### src/rtl/mem_arbiter.sv
// Two-requester memory arbiter: an instruction-fetch port and a data port share one memory
// port. Alternates on ties, latches the winning request, and aborts a read that never returns.
module mem_arbiter #(
    parameter int unsigned WORD_WIDTH = 32,
    parameter int unsigned TIMEOUT    = 255
) (
    input  logic                  clk,
    input  logic                  rst,
    // instruction-fetch requester
    input  logic                  if_req_i,
    input  logic [WORD_WIDTH-1:0] if_addr_i,
    output logic                  if_gnt_o,
    output logic                  if_rvalid_o,
    output logic [WORD_WIDTH-1:0] if_rdata_o,
    // data requester
    input  logic                  d_req_i,
    input  logic                  d_we_i,
    input  logic [WORD_WIDTH-1:0] d_addr_i,
    input  logic [WORD_WIDTH-1:0] d_wdata_i,
    output logic                  d_gnt_o,
    output logic                  d_rvalid_o,
    output logic [WORD_WIDTH-1:0] d_rdata_o,
    // memory side
    output logic                  mem_req_o,
    output logic                  mem_we_o,
    output logic [WORD_WIDTH-1:0] mem_addr_o,
    output logic [WORD_WIDTH-1:0] mem_wdata_o,
    input  logic                  mem_gnt_i,
    input  logic                  mem_rvalid_i,
    input  logic [WORD_WIDTH-1:0] mem_rdata_i,
    // status
    output logic                  busy_o,
    output logic                  err_o
);

    localparam logic [7:0] TimeoutCnt = 8'(TIMEOUT);

    typedef enum logic [2:0] {
        StIdle,
        StIfReq,
        StIfWait,
        StDReq,
        StDWait
    } state_e;

    state_e                state_q, state_d;
    logic                  last_d_q, last_d_d;
    logic [7:0]            cnt_q, cnt_d;
    logic [WORD_WIDTH-1:0] addr_q, addr_d;
    logic                  we_q, we_d;
    logic [WORD_WIDTH-1:0] wdata_q, wdata_d;
    logic                  err_q, err_d;

    logic                  timed_out;

    // Counter has sat in WAIT for TIMEOUT cycles with no response.
    assign timed_out = (cnt_q == TimeoutCnt) && !mem_rvalid_i;

    // State register and latched transaction; reset abandons any transaction in flight.
    always_ff @(posedge clk or posedge rst) begin
        if (rst) begin
            state_q  <= StIdle;
            last_d_q <= 1'b0;
            cnt_q    <= '0;
            addr_q   <= '0;
            we_q     <= 1'b0;
            wdata_q  <= '0;
            err_q    <= 1'b0;
        end else begin
            state_q  <= state_d;
            last_d_q <= last_d_d;
            cnt_q    <= cnt_d;
            addr_q   <= addr_d;
            we_q     <= we_d;
            wdata_q  <= wdata_d;
            err_q    <= err_d;
        end
    end

    // Next-state: arbitration in IDLE, grant handshake in REQ, response or timeout in WAIT.
    always_comb begin
        state_d  = state_q;
        last_d_d = last_d_q;
        cnt_d    = cnt_q;
        addr_d   = addr_q;
        we_d     = we_q;
        wdata_d  = wdata_q;
        err_d    = err_q;

        case (state_q)
            StIdle: begin
                if (mem_rvalid_i) begin
                    err_d = 1'b1;
                end
                // Data wins unless fetch is also requesting and data went last.
                if (d_req_i && (!if_req_i || !last_d_q)) begin
                    state_d  = StDReq;
                    last_d_d = 1'b1;
                    addr_d   = d_addr_i;
                    we_d     = d_we_i;
                    wdata_d  = d_wdata_i;
                end else if (if_req_i) begin
                    state_d  = StIfReq;
                    last_d_d = 1'b0;
                    addr_d   = if_addr_i;
                    we_d     = 1'b0;
                end
            end
            StIfReq, StDReq: begin
                if (mem_rvalid_i) begin
                    err_d = 1'b1;
                end
                if (mem_gnt_i) begin
                    state_d = (state_q == StIfReq) ? StIfWait : StDWait;
                    cnt_d   = '0;
                end
            end
            StIfWait, StDWait: begin
                if (mem_rvalid_i) begin
                    state_d = StIdle;
                end else if (cnt_q == TimeoutCnt) begin
                    state_d = StIdle;
                    err_d   = 1'b1;
                end else begin
                    cnt_d = cnt_q + 8'd1;
                end
            end
            default: state_d = StIdle;
        endcase
    end

    // Memory request is driven purely from the state and latched registers.
    assign mem_req_o   = (state_q == StIfReq) || (state_q == StDReq);
    assign mem_we_o    = we_q;
    assign mem_addr_o  = addr_q;
    assign mem_wdata_o = wdata_q;

    // Requester handshakes are combinational so grants and responses pass through same cycle.
    assign if_gnt_o    = (state_q == StIfReq) && mem_gnt_i;
    assign d_gnt_o     = (state_q == StDReq) && mem_gnt_i;
    assign if_rvalid_o = (state_q == StIfWait) && (mem_rvalid_i || timed_out);
    assign d_rvalid_o  = (state_q == StDWait) && (mem_rvalid_i || timed_out);
    assign if_rdata_o  = ((state_q == StIfWait) && mem_rvalid_i) ? mem_rdata_i : '0;
    assign d_rdata_o   = ((state_q == StDWait) && mem_rvalid_i) ? mem_rdata_i : '0;

    assign busy_o = (state_q != StIdle);
    assign err_o  = err_q;

endmodule

### config.mk
export PLATFORM = ihp-sg13g2
export DESIGN_NAME = mem_arbiter
export DESIGN_NICKNAME = d
export VERILOG_FILES = /design/src/rtl/mem_arbiter.sv
export SDC_FILE = /design/constraint.sdc
export NUM_CORES = 1
export LEC_CHECK = 0
export BUFFER_PORTS_ARGS = -buffer_cell sg13g2_buf_1
export CORE_MARGIN = 22
export CORE_UTILIZATION = 41
export DETAILED_ROUTE_END_ITERATION = 10
export PLACE_DENSITY = 0.83
export SLEW_MARGIN = 10
export SYNTH_ARGS = -nofsm -noshare
export SYNTH_HDL_FRONTEND = slang
export SYNTH_SLANG_ARGS = --single-unit
### constraint.sdc
create_clock -name clk -period 2.04 [get_ports clk]
set_input_delay 0.408 -clock clk [delete_from_list [all_inputs] [get_ports clk]]
set_output_delay 0.408 -clock clk [all_outputs]
set_load 0.02 [all_outputs]
# Yosys cells after proc, flatten, opt, wreduce, memory -nomap -nowiden
# Cells that the tools add are included.
# op_classes
addsub,1
n_mul,0
div,0
n_lt_le_gt_ge,0
eq_ne,12
shift,0
muxes,22
bitwise,0
n_reduce_logical,27
# ops
operator,count
32-bit two-way mux,4
8-bit two-way mux,3
3-bit two-way mux,6
8-bit case mux with 2 select lines,1
3-bit case mux with 3 select lines,1
"8-bit by 1-bit adder with 8-bit output, second input constant",1
"8-bit == test, second input constant",1
1-bit logical AND,8
"2-bit inequality test, second input constant",4
4-bit AND reduction,2
"3-bit by 2-bit == test with 1-bit output, second input constant",2
1-bit two-way mux,6
"3-bit inequality test, second input constant",2
2-bit nonzero test,3
2-bit AND reduction,2
2-bit OR reduction,2
"3-bit by 1-bit == test with 1-bit output, second input constant",1
"3-bit == test, second input constant",1
1-bit zero test,3
3-bit zero test,1
1-bit logical OR,3
3-bit AND reduction,1
3-bit nonzero test,1
3-bit OR reduction,1
other kinds (2),2
# totals
reg_bits,78
latchBits,0
ramBits,0
mem_bits_ro,0
input_bits,135
output_inout_bits,136
wordCells,69
n_memories,0

# Logic depth before layout (Yosys ltp)
# Gate-level depths: netlist of the first run.
# logic_depth
word_depth,5
depth_mapped,7
mapped_depth_nobuf,5

# Worst setup path after synthesis of the first run
# OpenSTA, ideal clock, no wires.
# synth_timing
path_kind,in2out
from,input port mem_rvalid_i
to,output port if_rdata_o[10]
arrival_ps,916
required_ps,1632
slack_ps,716
cell_stages,4
n_path_buf,1
path_cell_list,nand2b_1 -> nor2_1 -> buf_1 -> and2_1
# synth_between
elab_chain_len,2
# synth_rtl
element,line,text
start: declaration,29,"input logic mem_rvalid_i,"
1-bit logical AND,143,assign if_rdata_o = ((state_q == StIfWait) && mem_rvalid_i) ? mem_rdata_i : '0;
32-bit two-way mux,143,
end: declaration,14,"output logic [WORD_WIDTH-1:0] if_rdata_o,"
# Every way passes these cells.

# Worst setup path in the final report of the first run
# layout_timing
from,register state_q[2]
to,output port if_rdata_o[21]
# layout_between
elab_chain_len,3
# layout_rtl
element,line,text
start: declaration,46,"state_e state_q, state_d;"
start signal: assignment,62,state_q <= StIdle;
start signal: assignment,70,state_q <= state_d;
3-bit by 2-bit == test with 1-bit output,143,
1-bit logical AND,143,
32-bit two-way mux,143,
# Every way passes these cells.

==> results of run 1 <==
[layer usage]
metal | vias up | routed length [µm]
Metal5 | - | 0
Metal4 | 0 | 873
Metal3 | 124 | 7360
Metal2 | 1881 | 13300
Metal1 | 2077 | -
[path summary, 6_finish.rpt]
path,depth (start not counted),end
max,5,if_rdata_o[21]
min,2,mem_wdata_o[12]
max reg2reg,6,mem_addr_o[15]
min reg2reg,2,mem_addr_o[20]
max in group asynchronous,4,cnt_q[0]
min in group asynchronous,2,mem_wdata_o[25]
[cell type report]
class / count / share of cell area [%]
clock buffer: 17 / 4.07
clock inverter: 2 / 0.113
inverter: 13 / 0.735
multi-input combinational: 298 / 31.1
sequential: 78 / 39.7
timing repair buffer: 322 / 24.3
[registers in the layout, indices dropped and copies added (netlist names)]
signal / flops
err_o: 1
mem_we_o: 1
mem_wdata_o: 32
cnt_q: 8
mem_addr_o: 32
last_d_q: 1
state_q: 3
[power by group through the flow]
| stage | Combinational, W | Clock [W] | Sequential, W |
|---|---|---|---|
| 2_1_floorplan | 0.00108 | 0 | 0.00361 |
| 3_3_place_gp | 0.00213 | 0 | 0.00328 |
| 3_5_place_dp | 0.00220 | 0 | 0.00332 |
| 4_1_cts | 0.00221 | 0.000993 | 0.00330 |
| 5_1_grt | 0.00238 | 0.00105 | 0.00335 |
| 6_report | 0.00219 | 0.000980 | 0.00330 |
[worst max-delay path, delay by kind of cell (launching register included)]
kind	cells	cell delay (ns)
flops	1	0.26
buf+inv	2	0.33
simple gates	3	0.56
[kinds of logic after synthesis]
kind of cell	Yosys count	share of synthesized area [%]
and+or+nand+nor	176	21.9
AOI/OAI and AO/OA	90	12.0
DFF	78	53.6
buffers and inverters	40	4.48
muxes	32	8.14
[through the flow]
step | area [µm²] | util [%] | total power (W) | hold WS, ns
after floorplan | 7130 | - | 0.00470 | 0.263
after global placement | 9230 | 54.6 | 0.00541 | 0.271
after detailed placement | 9230 | 54.6 | 0.00551 | 0.276
after CTS | 9630 | 57.0 | 0.00650 | 0.252
after global routing | 9630 | 57.0 | 0.00678 | 0.240
final | 9630 | 57.0 | 0.00647 | 0.268
[cell usage in the layout (no fill, tap or decap)]
cell | synthesis | routed
buf_1 | 17 | 318
and2_1 | 100 | 100
dfrbpq_1 | 78 | 78
o21ai_1 | 40 | 40
a21oi_1 | 38 | 38
nand2_1 | 34 | 34
mux2_1 | 32 | 32
buf_8 | 2 | 16
inv_1 | 13 | 15
nor2_1 | 10 | 10
a22oi_1 | 7 | 7
nor3_1 | 6 | 6
nand2b_1 | 5 | 5
nor2b_1 | 5 | 5
buf_2 | 7 | 4
nand4_1 | 3 | 3
nor3_2 | 2 | 2
a21o_1 | 2 | 2
nor2_2 | 2 | 2
nand2_2 | 2 | 2
nand3_1 | 2 | 2
a21oi_2 | 2 | 2
or2_1 | 1 | 1
nand2b_2 | 1 | 1
nor2b_2 | 1 | 1
nor4_1 | 1 | 1
and3_1 | 1 | 1
a221oi_1 | 1 | 1
buf_4 | 1 | 1
==> results.txt, run 1 <==
The run finished, with violations left. The checks that failed: fanout limit. The final antenna-violating net count is 0. The most critical setup path has its startpoint at state_q[2]. The area of the multi-input gates came out at 0.00299 mm². The repair_antennas step left the layout with diodes totalling 0.

The cell sitting at the root of the clock tree is a buf_4. The number of top-level pins came out at 271. The share of total power in combinational logic came out at 33.9%.

The library cell contributing the largest single delay on the critical path is dfrbpq_1. The net switching component of the power is 0.00200 W. The insertion delay to the later sink of the worst-skew pair is about 0.33 ns. The initial antenna violation count is 0.

The placeable core region came out at between 0.015 and 0.02 mm². The number of distinct library cells after synthesis came out at 29. The clock input transition at the sequential cells of the worst setup and hold paths is 0.03 ns.

The transition time at the pin with the least slew margin came out at 0.399 ns. After synthesis, the cell types taking the most area are dfrbpq_1 (54%), and2_1 (13%), mux2_1 (8.1%). The startpoint of the most critical hold path is d_wdata_i[12].

The instance count of the mapped netlist is 416. The number of buffers inserted during clock tree synthesis is 17. The worst-case clock buffer depth came out at 2.

The top achievable clock speed came out at 530 MHz. The number of max-capacitance violations reported came out at 0. The register-to-register setup slack came out at 0.60 ns. The total routing usage reported by global routing came out at 9.21%. Setup repair after global routing left no endpoint under its margin.

In this run the critical register-to-register path is launched from state_q[1]. The internal power came out at 0.00447 W. Of the available clock period, the critical path in the final layout requires 92.5%. The worst setup path is launched from a flop. The minimum clock period after layout came out at 1.89 ns. The detailed router placed a little over 4,000 vias in this run. The number of global-route vias before repair came out at 3,977. The data arrival time of the critical path came out at 1.48 ns. Traced cell by cell, the critical path runs through nand2b_1 > nor2_1 > buf_1 > and2_1 > buf_1. Summed over all layers, the global routing overflow is 0. The average size of a mapped cell came out at 17.1 µm². The Metal2 capacity usage during global routing came out at 27.5%. The post-DP HPWL came out at between 15,000 and 20,000 µm.

For this run, global-route usage on Metal4 was measured as 0.191%. Setup slack closes at 0.153 ns. The number of synthesized register bits is 78. The net count of the finished layout is ~870. The number of instances resized during post-cts repair came out at 0. The count of warnings emitted by yosys came out at 1.

The number of standard-cell rows in the floorplan came out at 34. In the synthesized netlist, the cells that appear most often are and2_1 (100), dfrbpq_1 (78), o21ai_1 (40), a21oi_1 (38), nand2_1 (34). The number of buffers added on ports is 270. The x dimension of the die came out at 176 µm. The die extent in y is 176 µm. The Metal3 routing resource usage after global routing is ~11%. TritonCTS built the clock tree. The first-pass GRT wire length came out at 31,100 µm. The largest driver fanout on the critical path came out at 8. The worst setup path is captured at a primary output.

The number of well-tap cells placed came out at 0. For this design the ratio of total power to cell area is 672 mW/mm². Of the total power, the share spent switching nets is ~31%. The worst-case IR drop observed on VDD is 8.23 mV. The worst hold path belongs to the class in2reg. In the routed design, unresolved DRC markers number 0. The clock skew after layout is approximately 0.0030 ns. The most common cell in the synthesized netlist is and2_1.

Dividing the detail-routed wire length by the instance count gives 29.5 µm. In the synthesized netlist the dominant register cell turns out to be dfrbpq_1. The routability congestion estimate came out at approximately 0.60. The required arrival time at the worst endpoint is between 1.5 and 2 ns. The largest total area in the synthesized netlist belongs to dfrbpq_1. The number of detailed-route iterations in the first pass is 4. The initial standard-cell utilization of the core is 42.2%. Hold repair after CTS inserted 0 buffers. The number of standard cells in the final layout excluding fillers is 730.

The global-route layer with the greatest usage is Metal2. The pre-CTS setup slack is between 0.3 and 0.4 ns. The area overhead of the layout relative to synthesis is 35.0%. The final setup TNS is 0 ns. The summed instance area of the synthesized netlist is 0.00713 mm². The share of total power in the clock network came out at 15.1%. The worst setup path is of the reg2out kind. On the worst path, the slowest cell contributes a delay of 0.26 ns. The via density per instance came out at 5.59. The static power due to leakage came out at 508 nW.

The pin count of the biggest net entering global routing came out at 17. The post-CTS setup buffer count is 0. The number of slew-limit violations in the final report came out at 0. The post-synth net total came out at 551. The most used cell along the critical path is buf_1. The placed cell count came out at between 700 and 800. The first routing iteration left roughly 250 violations.

The headroom to the max-slew limit came out at ~84%. The hold violation total from the final report is 0. The filler cell count in the final layout came out at 941. The max-fanout violation count came out at 1. The number of sinks on the clock net is just under 80. Registers take 0.00382 mm². The area share of the largest cell type after synthesis came out at 53.6%.

The final count of negative-setup-slack endpoints is 0. The H-tree was split into 4 levels. The part of the Yosys area used for sequential elements came out at between 50% and 60%.

The total wire length is 21,500 µm. The register share of total power is 51.0%. The die outline area is 0.0309 mm².

The post-route netlist has approximately 4.2% of its cells at a drive strength greater than 1.
Note: power is estimated with default switching activity, not from simulation.
==> run 2: changes to the inputs <==
- REMOVE_ABC_BUFFERS: not set -> 1
==> run 2 against run 1 <==
  * Hold slack got worse by 0.0012 ns
  * Die area is the same
  * Total power fell by 0.27%
  * First-iteration DRC count decreased by 23%
  * Fmax grew 1.3%
  * The run still ends with fanout limit unresolved
  * Highest routed layer unchanged
  * Register-to-register slack gained 0.06 ns
  * Cell area shrank 0.15%
  * Critical path type unchanged
  * Clock-buffer cell count unchanged
  * Sequential power is essentially flat
  * Utilization shrank 0.086 points
==> results.txt, run 2 (same netlist as run 1, synthesis figures left out) <==
The worst-case clock buffer depth was 2 (unchanged). The library cells used most frequently in the layout, excluding fill and tap cells, are buf_1 (321), and2_1 (100), dfrbpq_1 (78). The total buffers and inverters traversed by the critical path came out at 2 (unchanged). The routed length on Metal3 is 9010 µm (+23%). The top achievable clock speed came out at 537 MHz (+1.3%). The number of detailed-route iterations in the first pass came out at 6 (+2). The placed cell count came to 710 (-0.14%).

The initial antenna violation count is 0 (unchanged). The number of hold-repair buffers added at the cts stage came out at 0 (unchanged). The critical path is of the reg2out type. The number of sinks on the clock net came out at 78 (unchanged). The root buffer cell is buf_4. Setup repair after global routing left no endpoint under its margin. The library cell used most frequently in the layout, excluding fill and tap cells, is buf_1. The post-CTS setup buffer count is 0 (unchanged). The number of max-capacitance violations reported is 0 (unchanged).

The worst stage delay on the critical path came out at 0.26 ns (about the same). The sum of routed wire segments on Metal2 came out at 11,300 µm (-15%). The largest driver fanout on the critical path came out at 8 (unchanged). The total routing usage reported by global routing was 8.69% (-0.52 points). The post-DP HPWL came to 18,000 µm (-4.9%). The number of global-route vias before repair was 3,967 (-0.25%). The routability congestion estimate is 0.663 (+10%).

The final reports fail on fanout limit. The most used cell along the critical path is buf_1. The minimum clock period after layout was 1.86 ns (-0.0251 ns). The final antenna-violating net count came out at 0 (unchanged). The total wire length is 20,700 µm (-3.8%). The via count is 3,935 (-3.6%). The number of levels in the clock H-tree came out at 4 (unchanged). The tightest min-delay check is of the in2reg type. The share of layout cells above drive strength 1 is 3.70% (-0.54 points). The power consumption is 0.00645 W (-0.27%).

The pin count of the biggest net entering global routing came out at 17 (unchanged). The number of instances resized during post-cts repair came out at 0 (unchanged). The worst-case vdd ir drop is 6.95 mV (-16%).

The clock input transition at the sequential cells of the worst setup and hold paths came out at 0.03 ns (about the same). Traced cell by cell, the critical path runs through nand2b_1 > nor2_1 > buf_1 > and2_1 > buf_1. STA classifies the critical path startpoint as a flop. The final count of negative-setup-slack endpoints is 0 (unchanged). The static power due to leakage is 506 nW (-0.31%). The insertion delay to the later sink of the worst-skew pair is 0.33 ns (about the same). The data arrival time of the critical path came out at 1.45 ns (-0.03 ns). The starting DRC count in detailed routing came to 190 (-23%). The via density per instance is 5.40 (-3.5%). The clock skew after layout is 0.00432 ns (+0.00130 ns).

The number of top-level pins is 271 (unchanged). The total overflow reported by the global router came out at 0 (unchanged). The die extent in y is 176 µm (unchanged). The number of standard-cell rows in the floorplan came out at 34 (unchanged). The area overhead of the layout relative to synthesis came out at 34.8%. The number of buffers added on ports is 270 (unchanged). The routed wire length on Metal4 came to 385 µm (-56%).

The number of standard cells in the final layout excluding fillers was 729 (-0.14%). The initial standard-cell utilization of the core is 42.2% (unchanged). The final design utilization came out at 56.9% (-0.086 points). The x dimension of the die is 176 µm (unchanged). The share of the clock period used by the worst path is 91.3% (-1.2 points).

The hold violation total from the final report is 0 (unchanged). The library cell contributing the largest single delay on the critical path is dfrbpq_1. The routed length per instance is 28.4 µm (-3.6%).

The number of slew-limit violations in the final report was 0 (unchanged). The headroom to the max-slew limit is 83.5% (-0.61 points). The placeable core region came out at 0.0169 mm² (unchanged). The first-pass GRT wire length came to 29,300 µm (-5.6%). The required arrival time at the worst endpoint came to 1.63 ns (about the same).

TritonCTS built the clock tree. The flow ran to the end, but the final reports show violations. The final routed DRC violation total came out at 0 (unchanged). The die outline area is 0.0309 mm² (unchanged). The capturing element type of the critical path is a primary output. The transition time at the pin with the least slew margin came to 0.415 ns (+0.0152 ns). The number of well-tap cells placed is 0 (unchanged).

The final net count came to 864 (-0.12%). On the critical path the largest part of the delay comes from simple AND/OR/NAND/NOR gates. The max-fanout violation count came out at 1 (unchanged). The power density relative to cell area came out at 671 mW/mm² (-0.12%). The number of buffers inserted during clock tree synthesis was 17 (unchanged).

The antenna diode instance count came to 0 (unchanged).
==> run 2: cell count changes in the layout (fill, tap and decap cells not counted), sizes merged <==
cell / delta
buf: -1
==> run 2: where the power goes <==
| group | internal, W | switching (W) |
|---|---|---|
| clock network | 0.000593 | 0.000394 |
| logic | 0.000822 | 0.00134 |
| registers | 0.00305 | 0.000256 |
==> run 2: path summary, 6_finish.rpt <==
kind                              endpoint  slack [ns]            from  cells after the start
max in group asynchronous  mem_wdata_o[23]        1.06             rst                      4
hold reg to reg             mem_addr_o[14]        0.28  mem_addr_o[14]                      2
min in group asynchronous   mem_addr_o[12]        0.42             rst                      2
setup reg to reg           mem_wdata_o[20]        0.66      state_q[1]                      6
setup / recovery            if_rdata_o[11]        0.18      state_q[2]                      5
hold / removal              mem_wdata_o[4]        0.27    d_wdata_i[4]                      2
==> run 2: metrics by stage <==
stage	instance area, µm²	hold slack (ns)	worst slack, ns	TNS (ns)
4_1_cts	9620	0.251	0.156	0
3_3_place_gp	9210	0.272	0.398	0
5_1_grt	9620	0.244	0.0387	0
3_5_place_dp	9210	0.278	0.345	0
2_1_floorplan	6880	0.263	-0.429	-13.39
6_report	9620	0.267	0.178	0
==> run 2: worst register-to-register path, stage delays in order, from the launching register on <==
cell      delay [ns]
dfrbpq_1        0.19
buf_1           0.14
nor3_2          0.21
nand2_2         0.15
buf_1           0.18
buf_1           0.22
mux2_1          0.18
==> run 2: cell type report <==
class | count | area, µm²
clock buffer | 17 | 392
clock inverter | 2 | 10.9
fill | 958 | 7290
inverter | 13 | 70.8
multi-input combinational | 298 | 2990
sequential | 78 | 3820
timing repair buffer | 321 | 2330
==> run 2: per-layer routing <==
metal	vias to the layer above	share of wire [%]	global-route usage [%]
Metal1	2082	-	-
Metal3	76	44	13.3
Metal2	1777	55	22.4
Metal5	-	0	0
Metal4	0	1.9	0.133
==> run 3: changes to the inputs <==
- RECOVER_POWER: not set -> 25
==> run 3 against run 2 <==
  * Highest routed layer unchanged
  * Combinational power is essentially flat
  * Sequential cell count unchanged
  * Critical endpoint unchanged
  * Clock-buffer cell count is the same
  * Total power shrank 0.21%
  * Via count about the same
  * Hold slack better by 0.0011 ns
  * The flow still finishes with violations (fanout limit)
  * Cell area shrank 0.15%
  * Worst setup slack improved by 0.013 ns
  * Global-route usage did not move
  * Die area unchanged
  * Utilization is 0.086 points lower
  * Routed wire length about the same
==> results.txt, run 3 (same netlist as run 1, synthesis figures left out) <==
The final reports fail on fanout limit. The die outline area is 0.0309 mm² (unchanged). The total wire length came out at 20,700 µm (about the same). The worst reg2reg path endpoint is mem_wdata_o[20]. The data arrival time of the critical path came out at 1.44 ns (about the same).

The power density relative to cell area is 670 mW/mm² (about the same). The worst stage delay on the critical path is 0.25 ns (about the same). The total routing usage reported by global routing is 8.69% (unchanged). The share of layout cells above drive strength 1 was 3.29% (-0.41 points). The max-fanout violation count was 1 (unchanged). The worst-case vdd ir drop was 6.96 mV (+0.18%). The total overflow reported by the global router came out at 0 (unchanged). The x dimension of the die is 176 µm (unchanged). The worst-case clock buffer depth came out at 2 (unchanged). The tightest hold margin came out at 0.268 ns (+0.00111 ns). The share of the clock period used by the worst path was 90.7% (-0.61 points). The hold violation total from the final report is 0 (unchanged). The register-to-register setup slack is 0.43 ns (-0.23 ns). The final routed DRC violation total is 0 (unchanged). The worst register-to-register path begins at state_q[1]. The minimum clock period after layout came out at 1.85 ns (-0.0125 ns). The critical path class is reg2out. The library cell used most frequently in the layout, excluding fill and tap cells, is buf_1. The endpoint of the most critical setup path is if_rdata_o[11]. The number of buffers added on ports came to 270 (unchanged).

The transition time at the pin with the least slew margin came out at 0.416 ns (+0.000967 ns). The starting DRC count in detailed routing is 197 (+3.7%). The post-DP HPWL is 18,000 µm (unchanged). The required arrival time at the worst endpoint came out at 1.63 ns (about the same). The initial standard-cell utilization of the core was 42.2% (unchanged).

The initial antenna violation count was 0 (unchanged). The number of stages on the worst setup path came out at 5 (unchanged). STA classifies the critical path endpoint as a primary output. The routed length per instance is 28.4 µm (about the same).

The post-CTS setup buffer count came out at 0 (unchanged). The final count of negative-setup-slack endpoints was 0 (unchanged). The insertion delay to the later sink of the worst-skew pair came to 0.33 ns (about the same). TritonCTS built the clock tree. The total buffers and inverters traversed by the critical path is 2 (unchanged).

The number of detailed-route iterations in the first pass is 6 (unchanged). The cell family contributing the most delay on the critical path is simple AND/OR/NAND/NOR gates. The placeable core region came out at 0.0169 mm² (unchanged).

The number of global-route vias before repair came out at 3,967 (unchanged). The type of the tightest min-delay check is in2reg. The library cell contributing the largest single delay on the critical path is dfrbpq_1.

The via count came to 3,937 (+0.051%). The via density per instance is 5.40 (about the same). The number of hold-repair buffers added at the cts stage is 0 (unchanged). The global-route layer with the greatest usage is Metal2. The largest driver fanout on the critical path is 8 (unchanged). The pin count of the biggest net entering global routing came to 17 (unchanged).

The headroom to the max-slew limit is 83.4% (about the same). The number of standard-cell rows in the floorplan is 34 (unchanged). The number of top-level pins is 271 (unchanged).

Traced cell by cell, the critical path runs through nand2b_1 > nor2_1 > buf_1 > and2_1 > buf_1. The number of max-capacitance violations reported is 0 (unchanged). In this design, the critical path's most frequently occurring cell is buf_1. The clock skew after layout is 0.00400 ns (-0.000321 ns). The number of cells on the worst reg-to-reg path is 6 (unchanged). The Metal2 capacity usage during global routing came to 22.4% (unchanged). The Metal4 usage in global routing is 0.133% (unchanged). The routability congestion estimate is 0.663 (unchanged). The number of well-tap cells placed is 0 (unchanged). The first-pass GRT wire length is 29,300 µm (unchanged). The critical path launch point type is a flop.

The number of instances resized during post-cts repair came out at 0 (unchanged). The static power due to leakage is 507 nW (+0.18%). The number of slew-limit violations in the final report came out at 0 (unchanged). The final antenna-violating net count came out at 0 (unchanged). The number of sinks on the clock net is 78 (unchanged). The Metal3 routing resource usage after global routing is 13.3% (unchanged). The number of levels in the clock H-tree came out at 4 (unchanged). The final net count is 864 (unchanged).

The antenna diode instance count is 0 (unchanged). The power consumption came out at 0.00644 W (-0.21%). The final instance area came out at 0.00960 mm² (-0.15%). The library cells used most frequently in the layout, excluding fill and tap cells, are buf_1 (321), and2_1 (100), dfrbpq_1 (78). The run finished, with violations left.

The top achievable clock speed came out at 541 MHz (+0.68%). The clock input transition at the sequential cells of the worst setup and hold paths came out at 0.03 ns (about the same). Setup repair after global routing left no endpoint under its margin.

The critical path starts at state_q[2]. The area overhead of the layout relative to synthesis is 34.6%. The filler cell count in the final layout is 959 (+0.10%). The tree is rooted in a buf_4. The number of buffers inserted during clock tree synthesis came out at 17 (unchanged). The post-placement cell area is 0.00921 mm² (unchanged). The die extent in y came out at 176 µm (unchanged).
==> run 3: cell types whose count changed in the layout (fill, tap and decap cells not counted) <==
cell / change
nor3_2: -1
nor3_1: +1
nor2_1: +1
nor2_2: -1
nand2_1: +1
nand2_2: -1
==> run 3: metrics by stage <==
| stage | instances | TNS [ns] | setup WS [ns] | util, % |
|---|---|---|---|---|
| floorplan | 389 | -13.39 | -0.429 | - |
| global placement | 710 | 0 | 0.398 | 54.5 |
| detailed placement | 710 | 0 | 0.345 | 54.5 |
| CTS | 729 | 0 | 0.156 | 56.9 |
| global route | 729 | 0 | 0.0468 | 56.8 |
| finish | 729 | 0 | 0.190 | 56.8 |
==> run 3: final cells by class <==
| class | count | area, µm² | share of cell area, % |
|---|---|---|---|
| flip-flops and latches | 78 | 3820 | 39.8 |
| inverters | 13 | 70.8 | 0.737 |
| multi-input cells | 298 | 2980 | 31.0 |
| repair buffers | 321 | 2330 | 24.3 |
| clock buffers | 17 | 392 | 4.08 |
| clock inverters | 2 | 10.9 | 0.113 |
==> run 3: worst reg2reg max path: cells and delay by family, from the launching register on <==
family                 cells  stage delay, ns
buffers and inverters      3            0.55
DFF                        1            0.19
and+or+nand+nor            2            0.57
muxes                      1            0.18
==> run 3: where the power goes <==
group	total, W	internal, W	switching [W]
registers	0.00330	0.00305	0.000254
clock network	0.000986	0.000593	0.000393
logic	0.00215	0.000819	0.00133
total	0.00644	0.00446	0.00198
==> run 3: routing by layer <==
metal | up-vias | wire length (µm)
Metal5 | - | 0
Metal4 | 0 | 484
Metal3 | 78 | 9020
Metal2 | 1778 | 11200
Metal1 | 2081 | -
==> run 3: worst min-delay path by stage <==
stage	startpoint	endpoint	slack (ns)	cells after the start
final	d_wdata_i[4]	mem_wdata_o[4]	0.27	2
after global routing	d_wdata_i[4]	mem_wdata_o[4]	0.24	2
after CTS	d_wdata_i[28]	mem_wdata_o[28]	0.25	2
after detailed placement	mem_addr_o[26]	mem_addr_o[26]	0.28	2
after global placement	mem_addr_o[10]	mem_addr_o[10]	0.27	2
after floorplan	cnt_q[7]	cnt_q[7]	0.26	2
